--- src/rtl/fir_seq_pkg.sv ---
// fir_seq_pkg: shared FIR sequencer types, default sizes and saturation helpers.
package fir_seq_pkg;
  typedef enum logic [1:0] {IDLE, MAC, OUT} state_e;
  localparam int TAPS_DEF   = 8;
  localparam int DATA_W_DEF = 8;
  localparam int COEF_W_DEF = 8;
  localparam int SHIFT_DEF  = 6;
  function automatic int acc_w(input int data_w, input int coef_w, input int taps);
    return data_w + coef_w + $clog2(taps);
  endfunction
  localparam int ACC_W_DEF    = acc_w(DATA_W_DEF, COEF_W_DEF, TAPS_DEF);
  localparam int COEF_RST_DEF = 1 << SHIFT_DEF;
  function automatic int sat_max(input int w);
    return (1 << (w - 1)) - 1;
  endfunction
  function automatic int sat_min(input int w);
    return -(1 << (w - 1));
  endfunction
endpackage

--- src/rtl/fir_shift_sat.sv ---
// fir_shift_sat: optional round-half-up (FIR_ROUND_EN), arithmetic shift and clip to DATA_W.
module fir_shift_sat import fir_seq_pkg::*; #(
  parameter int ACC_W  = ACC_W_DEF,
  parameter int DATA_W = DATA_W_DEF,
  parameter int SHIFT  = SHIFT_DEF
) (
  input  logic signed [ACC_W-1:0]  acc_i,
  output logic signed [DATA_W-1:0] y_o
);
  localparam logic signed [ACC_W:0] HI = (ACC_W+1)'(sat_max(DATA_W));
  localparam logic signed [ACC_W:0] LO = (ACC_W+1)'(sat_min(DATA_W));
`ifdef FIR_ROUND_EN
  localparam logic signed [ACC_W:0] RND = (ACC_W+1)'(1 << (SHIFT - 1));
`else
  localparam logic signed [ACC_W:0] RND = '0;
`endif
  logic signed [ACC_W:0] ext, sum, sh;
  // one guard bit keeps the rounding add from wrapping
  assign ext = {acc_i[ACC_W-1], acc_i};
  assign sum = ext + RND;
  assign sh  = sum >>> SHIFT;
  assign y_o = (sh > HI) ? HI[DATA_W-1:0] : (sh < LO) ? LO[DATA_W-1:0] : sh[DATA_W-1:0];
endmodule

--- src/rtl/fir_mac_sequencer.sv ---
// fir_mac_sequencer: time-multiplexed FIR, one shared MAC over TAPS cycles per sample.
// Rounding before the shift is enabled with FIR_ROUND_EN (see fir_shift_sat).
module fir_mac_sequencer import fir_seq_pkg::*; #(
  parameter int TAPS   = TAPS_DEF,
  parameter int DATA_W = DATA_W_DEF,
  parameter int COEF_W = COEF_W_DEF,
  parameter int SHIFT  = SHIFT_DEF,
  localparam int AW    = $clog2(TAPS),
  localparam int ACC_W = acc_w(DATA_W, COEF_W, TAPS)
) (
  input  logic                     clk_i,
  input  logic                     reset_i,
  input  logic signed [DATA_W-1:0] x_i,
  input  logic                     x_valid_i,
  output logic                     x_ready_o,
  input  logic                     coef_we_i,
  input  logic [AW-1:0]            coef_addr_i,
  input  logic signed [COEF_W-1:0] coef_data_i,
  output logic signed [DATA_W-1:0] y_o,
  output logic                     y_valid_o,
  output logic                     busy_o
);
  localparam logic signed [COEF_W-1:0] COEF_RST = COEF_W'(1 << SHIFT);
  state_e                     state_q, state_d;
  logic signed [DATA_W-1:0]   smp_q [TAPS];
  logic signed [DATA_W-1:0]   smp_d [TAPS];
  logic signed [COEF_W-1:0]   coef_q [TAPS];
  logic signed [COEF_W-1:0]   coef_d [TAPS];
  logic signed [ACC_W-1:0]    acc_q, acc_d, acc_sum;
  logic [AW-1:0]              k_q, k_d, wr_q, wr_d, idx;
  logic signed [DATA_W-1:0]   y_q, y_d, y_sat;
  logic signed [DATA_W+COEF_W-1:0] prod;
  // newest sample sits at wr_q, so tap k reads k entries back
  assign idx       = wr_q - k_q;
  assign prod      = coef_q[k_q] * smp_q[idx];
  assign acc_sum   = acc_q + ACC_W'(prod);
  assign x_ready_o = state_q == IDLE;
  assign busy_o    = state_q != IDLE;
  assign y_valid_o = state_q == OUT;
  assign y_o       = y_q;
  fir_shift_sat #(.ACC_W(ACC_W), .DATA_W(DATA_W), .SHIFT(SHIFT)) u_sat (
    .acc_i(acc_sum),
    .y_o  (y_sat)
  );
  always_ff @(posedge clk_i) begin
    if (reset_i) begin
      state_q <= IDLE;
      acc_q   <= '0;
      k_q     <= '0;
      wr_q    <= '0;
      y_q     <= '0;
      for (int i = 0; i < TAPS; i++) begin
        smp_q[i]  <= '0;
        coef_q[i] <= (i == 0) ? COEF_RST : '0;
      end
    end else begin
      state_q <= state_d;
      acc_q   <= acc_d;
      k_q     <= k_d;
      wr_q    <= wr_d;
      y_q     <= y_d;
      smp_q   <= smp_d;
      coef_q  <= coef_d;
    end
  end
  always_comb begin
    state_d = state_q;
    smp_d   = smp_q;
    coef_d  = coef_q;
    acc_d   = acc_q;
    k_d     = k_q;
    wr_d    = wr_q;
    y_d     = y_q;
    if (state_q == IDLE) begin
      if (coef_we_i) coef_d[coef_addr_i] = coef_data_i;
      if (x_valid_i) begin
        smp_d[wr_q] = x_i;
        acc_d       = '0;
        k_d         = '0;
        state_d     = MAC;
      end
    end else if (state_q == MAC) begin
      acc_d = acc_sum;
      k_d   = k_q + 1'b1;
      if (k_q == AW'(TAPS - 1)) begin
        y_d     = y_sat;
        wr_d    = wr_q + 1'b1;
        state_d = OUT;
      end
    end else begin
      state_d = IDLE;
    end
  end
endmodule

--- config.mk ---
export PLATFORM = asap7
export DESIGN_NAME = fir_mac_sequencer
export DESIGN_NICKNAME = d
export VERILOG_FILES = /design/src/rtl/fir_seq_pkg.sv /design/src/rtl/fir_shift_sat.sv /design/src/rtl/fir_mac_sequencer.sv
export SDC_FILE = /design/constraint.sdc
export NUM_CORES = 1
export LEC_CHECK = 0
export BUFFER_PORTS_ARGS = -buffer_cell BUFx4_ASAP7_75t_R
export CAP_MARGIN = 20
export CORE_UTILIZATION = 35
export CORNER = TC
export CTS_CLUSTER_DIAMETER = 20
export DETAILED_ROUTE_END_ITERATION = 12
export MAX_ROUTING_LAYER = M5
export PLACE_DENSITY = 0.55
export SLEW_MARGIN = 5
export SYNTH_ARGS = -nofsm -noshare
export SYNTH_HDL_FRONTEND = slang
export SYNTH_SLANG_ARGS = --single-unit
--- constraint.sdc ---
# times in ps, capacitances in fF
create_clock -name clk_i -period 2750 [get_ports clk_i]
set_input_delay 275 -clock clk_i [delete_from_list [all_inputs] [get_ports clk_i]]
set_output_delay 275 -clock clk_i [all_outputs]
set_load 1 [all_outputs]
---- Word-level counts from Yosys, hierarchy flattened ----
Cells that the tools add are included.
Widths: inputs -> output; s select.
word-level totals
  bits of input ports ..................... 23
  output and inout bits ................... 11
  word-level logic and storage cells ...... 78
  register bits ........................... 163
cells by class
  bitwise operators ....................... 5
  reductions and logical operators ........ 10
  magnitude comparators ................... 8
  add/sub/neg operators ................... 4
  muxes and demuxes ....................... 24
  multiply operators ...................... 1
  equal/unequal tests ..................... 5
operator list
  cell                 number
  $bwmux 64            2
  $mux 8               8
  $mux 19              3
  $bmux 8 s3           2
  $demux 8 s3          2
  $add 19x16->19       1
  $ge 4x4->1 const B   4
  $mul 8x8->16         1
  $not 3->4            4
  $gt 13x8->1 const B  1
  $lt 13x8->1 const B  1
  $mux 3               3
  $lt 4x1->1 const B   2
  $mux 2               4
  $reduce_and 2->1     4
  $add 3x1->3 const B  2
  $reduce_bool 2->1    2
  $eq 3x3->1 const B   1
  $ne 3x2->1 const B   1
  $reduce_and 3->1     1
  $sub 3x3->3          1
  $eq 2x1->1 const B   1
  $eq 2x2->1 const B   1
  $logic_and 1x1->1    2
  3 further kinds      3

---- Depth between registers and ports, before layout ----
Gate-level depths: netlist of the first run.
  word-level depth ........................ 10
  depth in mapped cells ................... 34
  gate-level depth less buffers ........... 30

---- Hierarchy ----
A second synthesis of the first run with hierarchy kept.
unflattened totals
  cells, all modules ...................... 1375
  area, all modules ....................... 168.705 µm²
by module, submodules not included
  module             cells an instance  area each (µm²)  seq. area each (µm²)  times used
  fir_mac_sequencer  1362               167.422          47.531                1
  fir_shift_sat      13                 1.283            0.000                 1

---- Worst setup path before layout of the first run ----
OpenSTA, ideal clock, no wires.
  path type ............................... register to register
  start point ............................. register k_q[1]
  end point ............................... register y_q[0] (netlist: y_o[0])
  arrival time ............................ 1130.6 ps
  buffers on the path ..................... 2
  path slack .............................. 1598.9 ps
  required time ........................... 2729.5 ps
  cell stages (with the launch flop) ...... 32
  library setup time ...................... 20.5 ps
  period minus slack after synthesis ...... 1151.1 ps
  cells stage by stage .................... DFFHQNx1 -> INVx1 -> BUFx2 -> FAx1 -> XNOR2x1 -> XNOR2x2 -> BUFx3 -> OA211x2 -> OR3x1 -> AND2x2 -> INVx1 -> NOR2x1 -> FAx1 -> INVx1 -> FAx1 -> INVx1 -> FAx1 -> INVx1 -> FAx1 -> FAx1 -> FAx1 -> OA21x2 -> OA21x2 -> OA22x2 -> AO221x1 -> OA22x2 -> OAI22x1 -> XNOR2x2 -> OR4x1 -> NOR2x1 -> OR2x2 -> AO32x1
on the way
  word-level cells in the longest chain between the ends .. 10
  elaborated cells on any way between the ends .. 17
  classes of those cells .................. add/sub (2); mul (1); order compare (2); eq/ne (1); mux (8); bitwise (2); reduce/logical (1)
ends and longest elaborated chain
  what                                        line                     text
  from (decl)                                 fir_mac_sequencer.sv:30  logic [AW-1:0] k_q, k_d, wr_q, wr_d, idx;
  from (signal assigned)                      fir_mac_sequencer.sv:59  k_q <= k_d;
  $sub 3x3->3                                 fir_mac_sequencer.sv:34  assign idx = wr_q - k_q;
  $not 3->4 (not written as such)             fir_mac_sequencer.sv:35  assign prod = coef_q[k_q] * smp_q[idx];
  $bmux 8 s3                                  fir_mac_sequencer.sv:35
  $mux 8 (not written as such) (2 in series)  fir_mac_sequencer.sv:35
  $mul 8x8->16                                fir_mac_sequencer.sv:35
  $add 19x16->19                              fir_mac_sequencer.sv:36  assign acc_sum = acc_q + ACC_W'(prod);
  $lt 13x8->1                                 fir_shift_sat.sv:22      assign y_o = (sh > HI) ? HI[DATA_W-1:0] : (sh < LO) ? LO[DATA_W-1:0] : sh[DATA_W-1:0];
  $mux 8 (2 in series)                        fir_shift_sat.sv:22
  to (signal assigned)                        fir_mac_sequencer.sv:61  y_q <= y_d;
  to (decl)                                   fir_mac_sequencer.sv:31  logic signed [DATA_W-1:0] y_q, y_d, y_sat;
Parallel ways exist; a longest one is shown, timed or not. The select of a mux whose other input is x is not followed.
A chain may end at the register's enable or synchronous reset.

---- Final worst setup path of the first run ----
  start point ............................. register k_q[1]
  end point ............................... register y_q[6] (netlist: y_o[6])
The elaborated chain is that of the path after synthesis.

==> summary.txt, run 1 <==
Die
  – Die area: 553.1 um2
  – # rows: between 70 and 80
  – Starting Density: a little over a third
  – Core Area: between 400 and 500 um2
  – DIE WIDTH: roughly 24 um
  – I/O pin total: 34
  – DIE HEIGHT: ~24 um

Clock network
  – CTS Buffer Depth: 2
  – # hold bufs at CTS: 0
  – Clock Sinks: 163
  – H-Tree Depth: 4
  – CTS Buf Count: 17
  – Worst-Skew Late Latency: ~85 ps
  – Clock transition at path regs: around 14 ps
  – TritonCTS clock tree: done
  – Post-CTS Setup Bufs: 0
  – Clock root cell: BUFx8
  – Post-CTS Resized: 0

Critical path
  – Reg2reg path depth: 28
  – CP Launch Type: flip-flop
  – CP Class: flip-flop to flip-flop
  – Maximum fanout along the worst path: 38
  – Delay-heaviest family, CP: adder cells
  – Critical-path top delay cell: INVx1
  – CP dominant cell by count: FAx1
  – CP required: around 2800 ps
  – Reg2Reg Launch Point: k_q[1]$_SDFFE_PP0P_
  – Critical Path Sink Type: flip-flop
  – CP max stage delay: ~140 ps
  – Worst path bufs/invs: 5
  – Reg2Reg Setup Slack: ~1300 ps
  – Critical path arrival: between 1500 and 2000 ps
  – Critical R2R Capture: y_o[6]$_SDFFE_PP0P_

Final layout
  – Ant. Diodes: 0
  – Syn-to-layout area delta: 5.767%
  – Most common cell after layout, fill and taps aside: NAND2x1
  – Multi-input logic area: roughly 100 um2
  – Sequential Area: between 40 and 50 um2
  – Fin nets: 1,361
  – Most frequent cells in the layout: NAND2x1, OA211x2, INVx1
  – Fill cells: around 2,200
  – Share of cells above drive strength 1: between 30% and 40%

Logic synthesis
  – Average cell area after synthesis: about 0.12 um2
  – Netlist cell types: 40
  – Yosys Warn Count: 1
  – Syn Nets: around 1,400
  – Synthesized area: 162.1 um2
  – Post-synthesis cell count: 1,305
  – Sequential area share after synthesis: 29.33%
  – Synth Register Bits: between 150 and 200

Power
  – Leakage power: 159.0 nW
  – Switch Pwr: roughly 0.14 mW
  – Power Dens Cells: ~2200 nW/um2
  – Total power: around 0.37 mW
  – Clk pwr share: a little under a quarter
  – Peak VDD IR: 1.170 mV
  – Flop pwr share: 21.4%
  – Internal Pwr Total: around 0.23 mW
  – Switch share: about 37%
  – Comb pwr share: about 55%

Routing
  – Detail Route Antenna Nets: 0
  – Drt drc: 0
  – DR WL M3: 1625 um
  – Total number of vias: 10,540
  – Vias per cell: around 7.3
  – DR WL/cell: 2.238 um
  – Final wirelength: roughly 3200 um
  – DRT M2 WL: ~1400 um
  – DRT iter0 DRCs: 240
  – TritonRoute pass-1 iters: 4
  – DR WL M4: approximately 170 um

Placement
  – Routability cong.: a little over 0.6
  – HPWL after detailed placement: 2262 um
  – IO buf count: 33

Global route
  – Total congestion overflow: 0
  – Number of global-route vias before repair: a little under 10,000
  – Largest net degree at the start of global routing: 100
  – Global-route wire length before repair: 5178 um
  – Total track usage: under 10%

Worst hold path
  – Worst min-delay path startpoint: acc_q[2]$_SDFFE_PP0P_
  – HP Class: flip-flop to flip-flop
  – Worst Hold End: acc_q[2]$_SDFFE_PP0P_
  – Hold path depth: 2

Timing
  – Setup Skew: about 11 ps
  – Relative slew margins: a little under a quarter
  – Final number of setup-violating endpoints: 0
  – Fmax: just under 700 MHz
  – Worst slew pin tran: 245.1 ps
  – Period utilisation layout: 52.36%
  – Endpoints failing hold: 0
  – Setup TNS: 0 ps
  – RSZ-0062 raised after global routing: false
  – Min Tclk post-route: between 1000 and 1500 ps
  – Slew Limit Fails: 0

Run status
  – Status: complete, no violations

Job
  – Maxcap violations: 0
==> how the worst max path moves through the flow <==
stage	start	cells past startpoint	to
final	k_q[1]$_SDFFE_PP0P_	28	y_o[6]$_SDFFE_PP0P_
after floorplan	k_q[1]$_SDFFE_PP0P_	31	y_o[0]$_SDFFE_PP0P_
after CTS	k_q[1]$_SDFFE_PP0P_	28	y_o[6]$_SDFFE_PP0P_
after global routing	k_q[1]$_SDFFE_PP0P_	28	y_o[6]$_SDFFE_PP0P_
after detailed placement	k_q[1]$_SDFFE_PP0P_	28	y_o[3]$_SDFFE_PP0P_
after global placement	k_q[1]$_SDFFE_PP0P_	28	y_o[0]$_SDFFE_PP0P_
==> per-layer routing <==
metal | vias up | GRT usage [%] | share of wire [%]
M3 | 362 | 14.71 | 50
M5 | 0 | 1.528 | 1.5
M7 | - | - | 0
M6 | 0 | - | 0
M2 | 6053 | 17.45 | 43
M4 | 48 | 2.023 | 5.2
M1 | 4081 | - | -
==> Yosys cell counts <==
library cell | count | area (um2)
NAND2x1 | 214 | 18.72
OA211x2 | 179 | 20.88
INVx1 | 166 | 7.261
DFFHQNx1 | 163 | 47.53
AND2x2 | 86 | 7.523
BUFx2 | 79 | 5.759
FAx1 | 67 | 13.68
XNOR2x2 | 56 | 8.981
AO21x1 | 43 | 3.762
OR3x1 | 43 | 3.762
NOR2x1 | 35 | 3.062
OA21x2 | 28 | 2.858
AND3x1 | 21 | 1.837
XOR2x2 | 19 | 3.047
OR2x2 | 18 | 1.575
OAI22x1 | 14 | 2.041
MAJx2 | 13 | 1.706
OAI21x1 | 9 | 1.050
AOI21x1 | 8 | 0.9331
OR4x1 | 5 | 0.5103
AO221x1 | 4 | 0.5832
BUFx3 | 4 | 0.3499
XNOR2x1 | 4 | 0.6998
AO32x1 | 3 | 0.3499
BUFx6f | 3 | 0.4374
AO211x2 | 2 | 0.4666
AOI211x1 | 2 | 0.3499
BUFx4f | 2 | 0.2333
NAND3x1 | 2 | 0.3208
NOR3x1 | 2 | 0.3208
OA22x2 | 2 | 0.2916
AND4x1 | 1 | 0.1021
AND5x1 | 1 | 0.1166
AO21x2 | 1 | 0.1021
AO222x2 | 1 | 0.1750
AOI221x1 | 1 | 0.2041
BUFx4 | 1 | 0.1021
INVx2 | 1 | 0.05832
OA31x2 | 1 | 0.2187
OR5x1 | 1 | 0.1166
==> stage by stage <==
stage	hold WS, ps	area [um2]	setup slack [ps]	instances	util, %
after floorplan	67.20	162.1	1599	1305	-
after global placement	68.85	163.5	1318	1410	35.66
after detailed placement	69.44	163.5	1298	1410	35.66
after CTS	69.68	171.4	1299	1442	37.39
after global routing	70.46	171.4	1228	1442	37.39
final	69.51	171.4	1310	1442	37.39
==> worst min-delay path: cells and delay by family (launching register included) <==
family | cells | cell delay, ps
compound gates | 1 | 11
flops | 1 | 54
simple gates | 1 | 18
==> area by class of cell <==
cell class / instances / area share, %
multi-input cells: 886 / 58.54
flip-flops and latches: 163 / 27.74
inverters: 167 / 4.287
clock buffers: 26 / 4.159
well taps: 158 / 2.688
repair buffers: 36 / 2.118
clock inverters: 6 / 0.4763
==> state kept, by name, indices dropped and copies added (netlist names) <==
signal and flops:
y_o 8, smp_q 64, k_q 3, state_q 2, wr_q 3, coef_q 64
acc_q 19
==> cell families (layout without fill, tap and decap cells) <==
group	count (synthesis)	after routing	synth area share (%)
and+or+nand+nor	429	429	23.43
AOI/OAI and AO/OA	298	298	21.14
buffers and inverters	256	235	8.762
DFF	163	163	29.33
adders and majority gates	80	80	9.491
xor gates and xnor gates	79	79	7.854
==> power groups by stage <==
stage	combinational, mW	sequential, mW	clock, mW
global route	0.216	0.0801	0.0917
floorplan	0.192	0.0812	0
global placement	0.205	0.0821	0
finish	0.205	0.0799	0.0880
detailed placement	0.206	0.0821	0
CTS	0.207	0.0801	0.0890
Power figures use the tool's default switching activity.
==> run 2, diff against run 1 <==
Settings changed: PLACE_DENSITY 0.55 to 0.57.
Clock period 2750 ps to 1230 ps, I/O delays scaled along.
==> run 2 against run 1 <==
  * Global-route usage down 0.12 points
  * Fmax is 24% higher
  * Via count is 1.4% higher
  * Largest power group unchanged
  * Critical path type unchanged
  * Power increased by 130%
  * Utilization rose by 0.38 points
==> summary.txt, run 2 (synthesis gave the netlist of run 1 again) <==
Run status
  – Status: complete, no violations

Timing
  – Setup Skew: 9.730 ps
  – Period utilisation layout: between 90% and 100%
  – Relative slew margins: between 30% and 40%
  – Slew Limit Fails: 0
  – RSZ-0062 raised after global routing: false
  – Fmax: 859.1 MHz
  – Endpoints failing hold: 0
  – Min Tclk post-route: about 1200 ps
  – Worst slew pin tran: slightly above 200 ps
  – Final number of setup-violating endpoints: 0

Routing
  – DRT iter0 DRCs: between 200 and 250
  – Final wirelength: roughly 3300 um
  – DR WL M3: roughly 1600 um
  – Vias per cell: between 7 and 8
  – Drt drc: 0
  – Detail Route Antenna Nets: 0
  – DR WL/cell: 2.236 um
  – TritonRoute pass-1 iters: 4
  – Total number of vias: roughly 11,000
  – DR WL M4: 183 um
  – DRT M2 WL: between 1000 and 1500 um

Final layout
  – Fin nets: ~1,400
  – Largest regs: coef_q x64, smp_q x64, acc_q x19
  – Most frequent cells in the layout: NAND2x1, OA211x2, INVx1
  – Ant. Diodes: 0
  – Layout Cells excl Fill: between 1,000 and 1,500
  – Final Cell Area: around 170 um2
  – Share of cells above drive strength 1: a little under two fifths
  – Most common cell after layout, fill and taps aside: NAND2x1
  – Syn-to-layout area delta: 6.846%

Clock network
  – CTS Buf Count: 17
  – # hold bufs at CTS: 0
  – Worst-Skew Late Latency: about 85 ps
  – CTS Buffer Depth: 2
  – Clock root cell: BUFx8
  – TritonCTS clock tree: done
  – H-Tree Depth: 4
  – Clock Sinks: around 160
  – Clock transition at path regs: 13 ps

Critical path
  – Critical path arrival: between 1000 and 1500 ps
  – CP dominant cell by count: FAx1
  – CP max stage delay: 84 ps
  – CP Class: flip-flop to flip-flop
  – CP required: around 1300 ps
  – Maximum fanout along the worst path: 50
  – Reg2Reg Setup Slack: between 60 and 70 ps
  – CP Launch Type: flip-flop
  – Critical Path Sink Type: flip-flop
  – Critical-path top delay cell: FAx1
  – Reg2reg path depth: 28

Die
  – Starting Density: 35.35%
  – I/O pin total: 34
  – # rows: a little under 80
  – Core Area: 458.4 um2
  – DIE WIDTH: 23.52 um
  – DIE HEIGHT: about 24 um
  – Die area: approximately 550 um2

Placement
  – IO buf count: 33
  – Routability cong.: between 0.6 and 0.7
  – Cell Area, Placed: ~160 um2
  – Dpl cells: between 1,000 and 1,500
  – HPWL after detailed placement: ~2300 um

Worst hold path
  – Hold path depth: 2
  – HP Class: flip-flop to flip-flop

Power
  – Peak VDD IR: about 2.6 mV
  – Leakage power: ~160 nW
  – Power Dens Cells: 4872 nW/um2
  – Total power: 0.8436 mW

Global route
  – Global-route wire length before repair: roughly 5100 um
  – Largest net degree at the start of global routing: about 120
  – Total congestion overflow: 0
  – Total track usage: 9.432%
  – Number of global-route vias before repair: roughly 9,700

Job
  – Maxcap violations: 0
-- run 2: cell types whose count changed in the layout (fill, tap and decap cells not counted), sizes merged --
cell	previous run	this run
XOR2	19	20
CKINVDC	1	0
INV	172	171
BUF	62	80
-- run 2: area by class of cell --
class,count,area [um2]
fillers,2203,285.3
multi-input cells,887,100.5
flip-flops and latches,163,47.55
inverters,167,7.348
clock buffers,27,7.246
repair buffers,53,5.584
well taps,158,4.607
clock inverters,4,0.3353
-- run 2: final timing paths --
| check | startpoint | to |
|---|---|---|
| max | k_q[0]$_SDFFE_PP0P_ | y_o[6]$_SDFFE_PP0P_ |
| min | acc_q[2]$_SDFFE_PP0P_ | acc_q[2]$_SDFFE_PP0P_ |
| max reg2reg | k_q[0]$_SDFFE_PP0P_ | y_o[6]$_SDFFE_PP0P_ |
| min reg2reg | acc_q[2]$_SDFFE_PP0P_ | acc_q[2]$_SDFFE_PP0P_ |
-- run 2: repair_timing --
action,4_1_cts,5_1_grt
endpoints found under the hold margin,0,0
pin swaps,1,3
endpoints found under the setup margin,11,9
resized for setup,0,1
gates cloned,0,1
setup buffers,2,3
-- run 2: report_power, final --
group / total (mW) / switching, mW / internal, mW
Clock: 0.194 / 0.0686 / 0.125
Sequential: 0.179 / 0.00746 / 0.171
Combinational: 0.471 / 0.236 / 0.235
Total: 0.844 / 0.312 / 0.531
-- run 2: metal layers --
| layer | part of all wire [%] | up-vias | GRT usage (%) |
|---|---|---|---|
| M7 | 0 | - | - |
| M6 | 0 | 0 | - |
| M5 | 1.9 | 0 | 1.946 |
| M4 | 5.6 | 53 | 1.571 |
| M3 | 50 | 430 | 14.23 |
| M2 | 43 | 6092 | 17.61 |
| M1 | - | 4114 | - |
-- run 2: stage by stage --
stage / setup TNS, ps / utilization, % / setup slack, ps / hold slack [ps]
5_1_grt: 0 / 37.77 / 22.74 / 68.82
3_3_place_gp: -491.9 / 35.88 / -57.50 / 69.62
2_1_floorplan: 0 / - / 78.92 / 67.20
4_1_cts: 0 / 37.59 / 7.446 / 69.41
3_5_place_dp: -722.7 / 35.88 / -83.31 / 69.91
6_report: 0 / 37.77 / 66.03 / 69.72
-- run 2: worst max-delay path, delay by kind of cell (launching register included) --
kind | cells | cell delay [ps]
adder cells (fa/ha/maj) | 7 | 343
AO/OA/AOI/OAI | 9 | 277
flip-flops | 1 | 57
buffers and inverters | 3 | 128
XOR/XNOR | 3 | 172
AND/OR/NAND/NOR | 6 | 168
==> run 3, diff against run 2 <==
Settings changed: BUFFER_PORTS_ARGS -buffer_cell BUFx4_ASAP7_75t_R to -buffer_cell BUFx2_ASAP7_75t_R, CELL_PAD_IN_SITES_DETAIL_PLACEMENT set to 0, CELL_PAD_IN_SITES_GLOBAL_PLACEMENT set to 2, CTS_CLUSTER_DIAMETER 20 to unset, PLACE_DENSITY 0.57 to 0.77.
==> run 3 against run 2 <==
  * Global-route usage up 0.43 points
  * Sequential power about the same
  * First-iteration DRC count increased by 23%
  * Clock skew up 7.9 ps
  * Critical endpoint unchanged
  * Largest cell class unchanged
  * Largest power group unchanged
  * Highest routed layer unchanged
==> summary.txt, run 3 (synthesis gave the netlist of run 1 again) <==
Run status
  – Status: complete, no violations

Routing
  – DRT iter0 DRCs: 266
  – TritonRoute pass-1 iters: 4
  – Drt drc: 0
  – Total number of vias: 10,610
  – DR WL/cell: ~2.3 um
  – Vias per cell: ~7.3
  – Detail Route Antenna Nets: 0
  – Final wirelength: between 3000 and 4000 um

Critical path
  – Critical-path top delay cell: FAx1
  – CP dominant cell by count: FAx1
  – CP required: ~1300 ps
  – CP Class: flip-flop to flip-flop
  – Reg2reg path depth: 29
  – Maximum fanout along the worst path: 24
  – Reg2Reg Setup Slack: between 50 and 60 ps
  – Critical path arrival: approximately 1300 ps
  – Critical Path Sink Type: flip-flop
  – CP Launch Type: flip-flop
  – CP max stage delay: a little under 100 ps

Clock network
  – # hold bufs at CTS: 0
  – TritonCTS clock tree: done
  – H-Tree Depth: 4
  – Worst-Skew Late Latency: 90 ps
  – CTS Buf Count: 17
  – Clock Sinks: about 160
  – Clock transition at path regs: roughly 14 ps
  – Clock root cell: BUFx8
  – CTS Buffer Depth: 2

Global route
  – M3 GRT Util: 15.15%
  – Total congestion overflow: 0
  – Largest net degree at the start of global routing: 86
  – M4 Use GR: roughly 2.1%
  – Global-route wire length before repair: approximately 5300 um
  – Total track usage: 9.859%
  – Number of global-route vias before repair: 9,914
  – Grt M2 use: between 10% and 20%
  – Most used routing layer: M2

Power
  – Peak VDD IR: ~3 mV
  – Power Dens Cells: ~4900 nW/um2
  – Leakage power: 158.3 nW
  – Total power: about 0.84 mW

Timing
  – Relative slew margins: between 20% and 30%
  – Slew Limit Fails: 0
  – Final number of setup-violating endpoints: 0
  – Setup Skew: between 15 and 20 ps
  – Min Tclk post-route: around 1200 ps
  – Fmax: around 850 MHz
  – Period utilisation layout: between 90% and 100%
  – Setup WS post-layout: 50.51 ps
  – Worst slew pin tran: 239.0 ps
  – Endpoints failing hold: 0

Final layout
  – Fill cells: about 2,200
  – Ant. Diodes: 0
  – Syn-to-layout area delta: 5.686%
  – Share of cells above drive strength 1: a little under two fifths
  – Most frequent cells in the layout: NAND2x1, OA211x2, INVx1
  – Layout Cells excl Fill: between 1,000 and 1,500
  – Utilization after layout: roughly 37%
  – Largest regs: coef_q x64, smp_q x64, acc_q x19
  – Most common cell after layout, fill and taps aside: NAND2x1
  – Fin nets: between 1,000 and 1,500

Die
  – Core Area: 458.4 um2
  – DIE WIDTH: 23.52 um
  – # rows: 79
  – DIE HEIGHT: roughly 24 um
  – Die area: roughly 550 um2
  – Starting Density: a little over a third
  – I/O pin total: 34

Placement
  – Setup WS pre-CTS: 15.75 ps
  – Dpl cells: roughly 1,400
  – IO buf count: 33
  – HPWL after detailed placement: roughly 2300 um
  – Routability cong.: 0.5823

Job
  – Maxcap violations: 0

Worst hold path
  – HP Class: input pin to flip-flop
  – Hold path depth: 2
[run 3: routing by layer]
| layer | vias up | routed length [um] |
|---|---|---|
| M3 | 332 | 1683 |
| M2 | 6125 | 1448 |
| M1 | 4097 | - |
| M4 | 54 | 168 |
| M7 | - | 0 |
| M5 | 0 | 75 |
| M6 | 0 | 0 |
[run 3: final cells by class]
class / count / area [um2] / share of cell area [%]
Sequential cell: 163 / 47.55 / 27.76
Inverter: 167 / 7.348 / 4.290
Multi-Input combinational cell: 887 / 100.5 / 58.67
Clock buffer: 23 / 6.926 / 4.043
Tap cell: 158 / 4.607 / 2.690
Timing Repair Buffer: 45 / 3.455 / 2.017
Clock inverter: 7 / 0.9040 / 0.5277
[run 3: critical path: cells and delay by family, from the launching register on]
family	cells	cell delay, ps
flip-flops	1	79
adder cells (fa/ha/maj)	9	474
AO/OA/AOI/OAI	11	322
buffers and inverters	5	144
XOR/XNOR	1	41
AND/OR/NAND/NOR	3	107
[run 3: what timing repair did]
item | CTS | global route
setup endpoints to repair | 0 | 9
setup buffers | 0 | 2
resized for setup | 0 | 1
hold endpoints to repair | 0 | 0
[run 3: path summary, 6_finish.rpt]
check	startpoint	endpoint
setup / recovery	wr_q[0]$_SDFFE_PP0P_	y_o[6]$_SDFFE_PP0P_
hold / removal	reset_i	acc_q[0]$_SDFFE_PP0P_
setup reg to reg	wr_q[0]$_SDFFE_PP0P_	y_o[6]$_SDFFE_PP0P_
hold reg to reg	acc_q[2]$_SDFFE_PP0P_	acc_q[2]$_SDFFE_PP0P_
[run 3: stage by stage]
step	hold slack (ps)	area (um2)	setup TNS [ps]
final	67.33	171.3	0
after global routing	68.85	171.3	-19.28
after CTS	71.29	171.0	0
after detailed placement	70.12	163.1	0
after global placement	69.30	163.1	0
after floorplan	67.20	162.1	0
[run 3: power by group]
part | internal [mW] | switching [mW]
Combinational | 0.226 | 0.235
Sequential | 0.171 | 0.00723
Clock | 0.123 | 0.0726
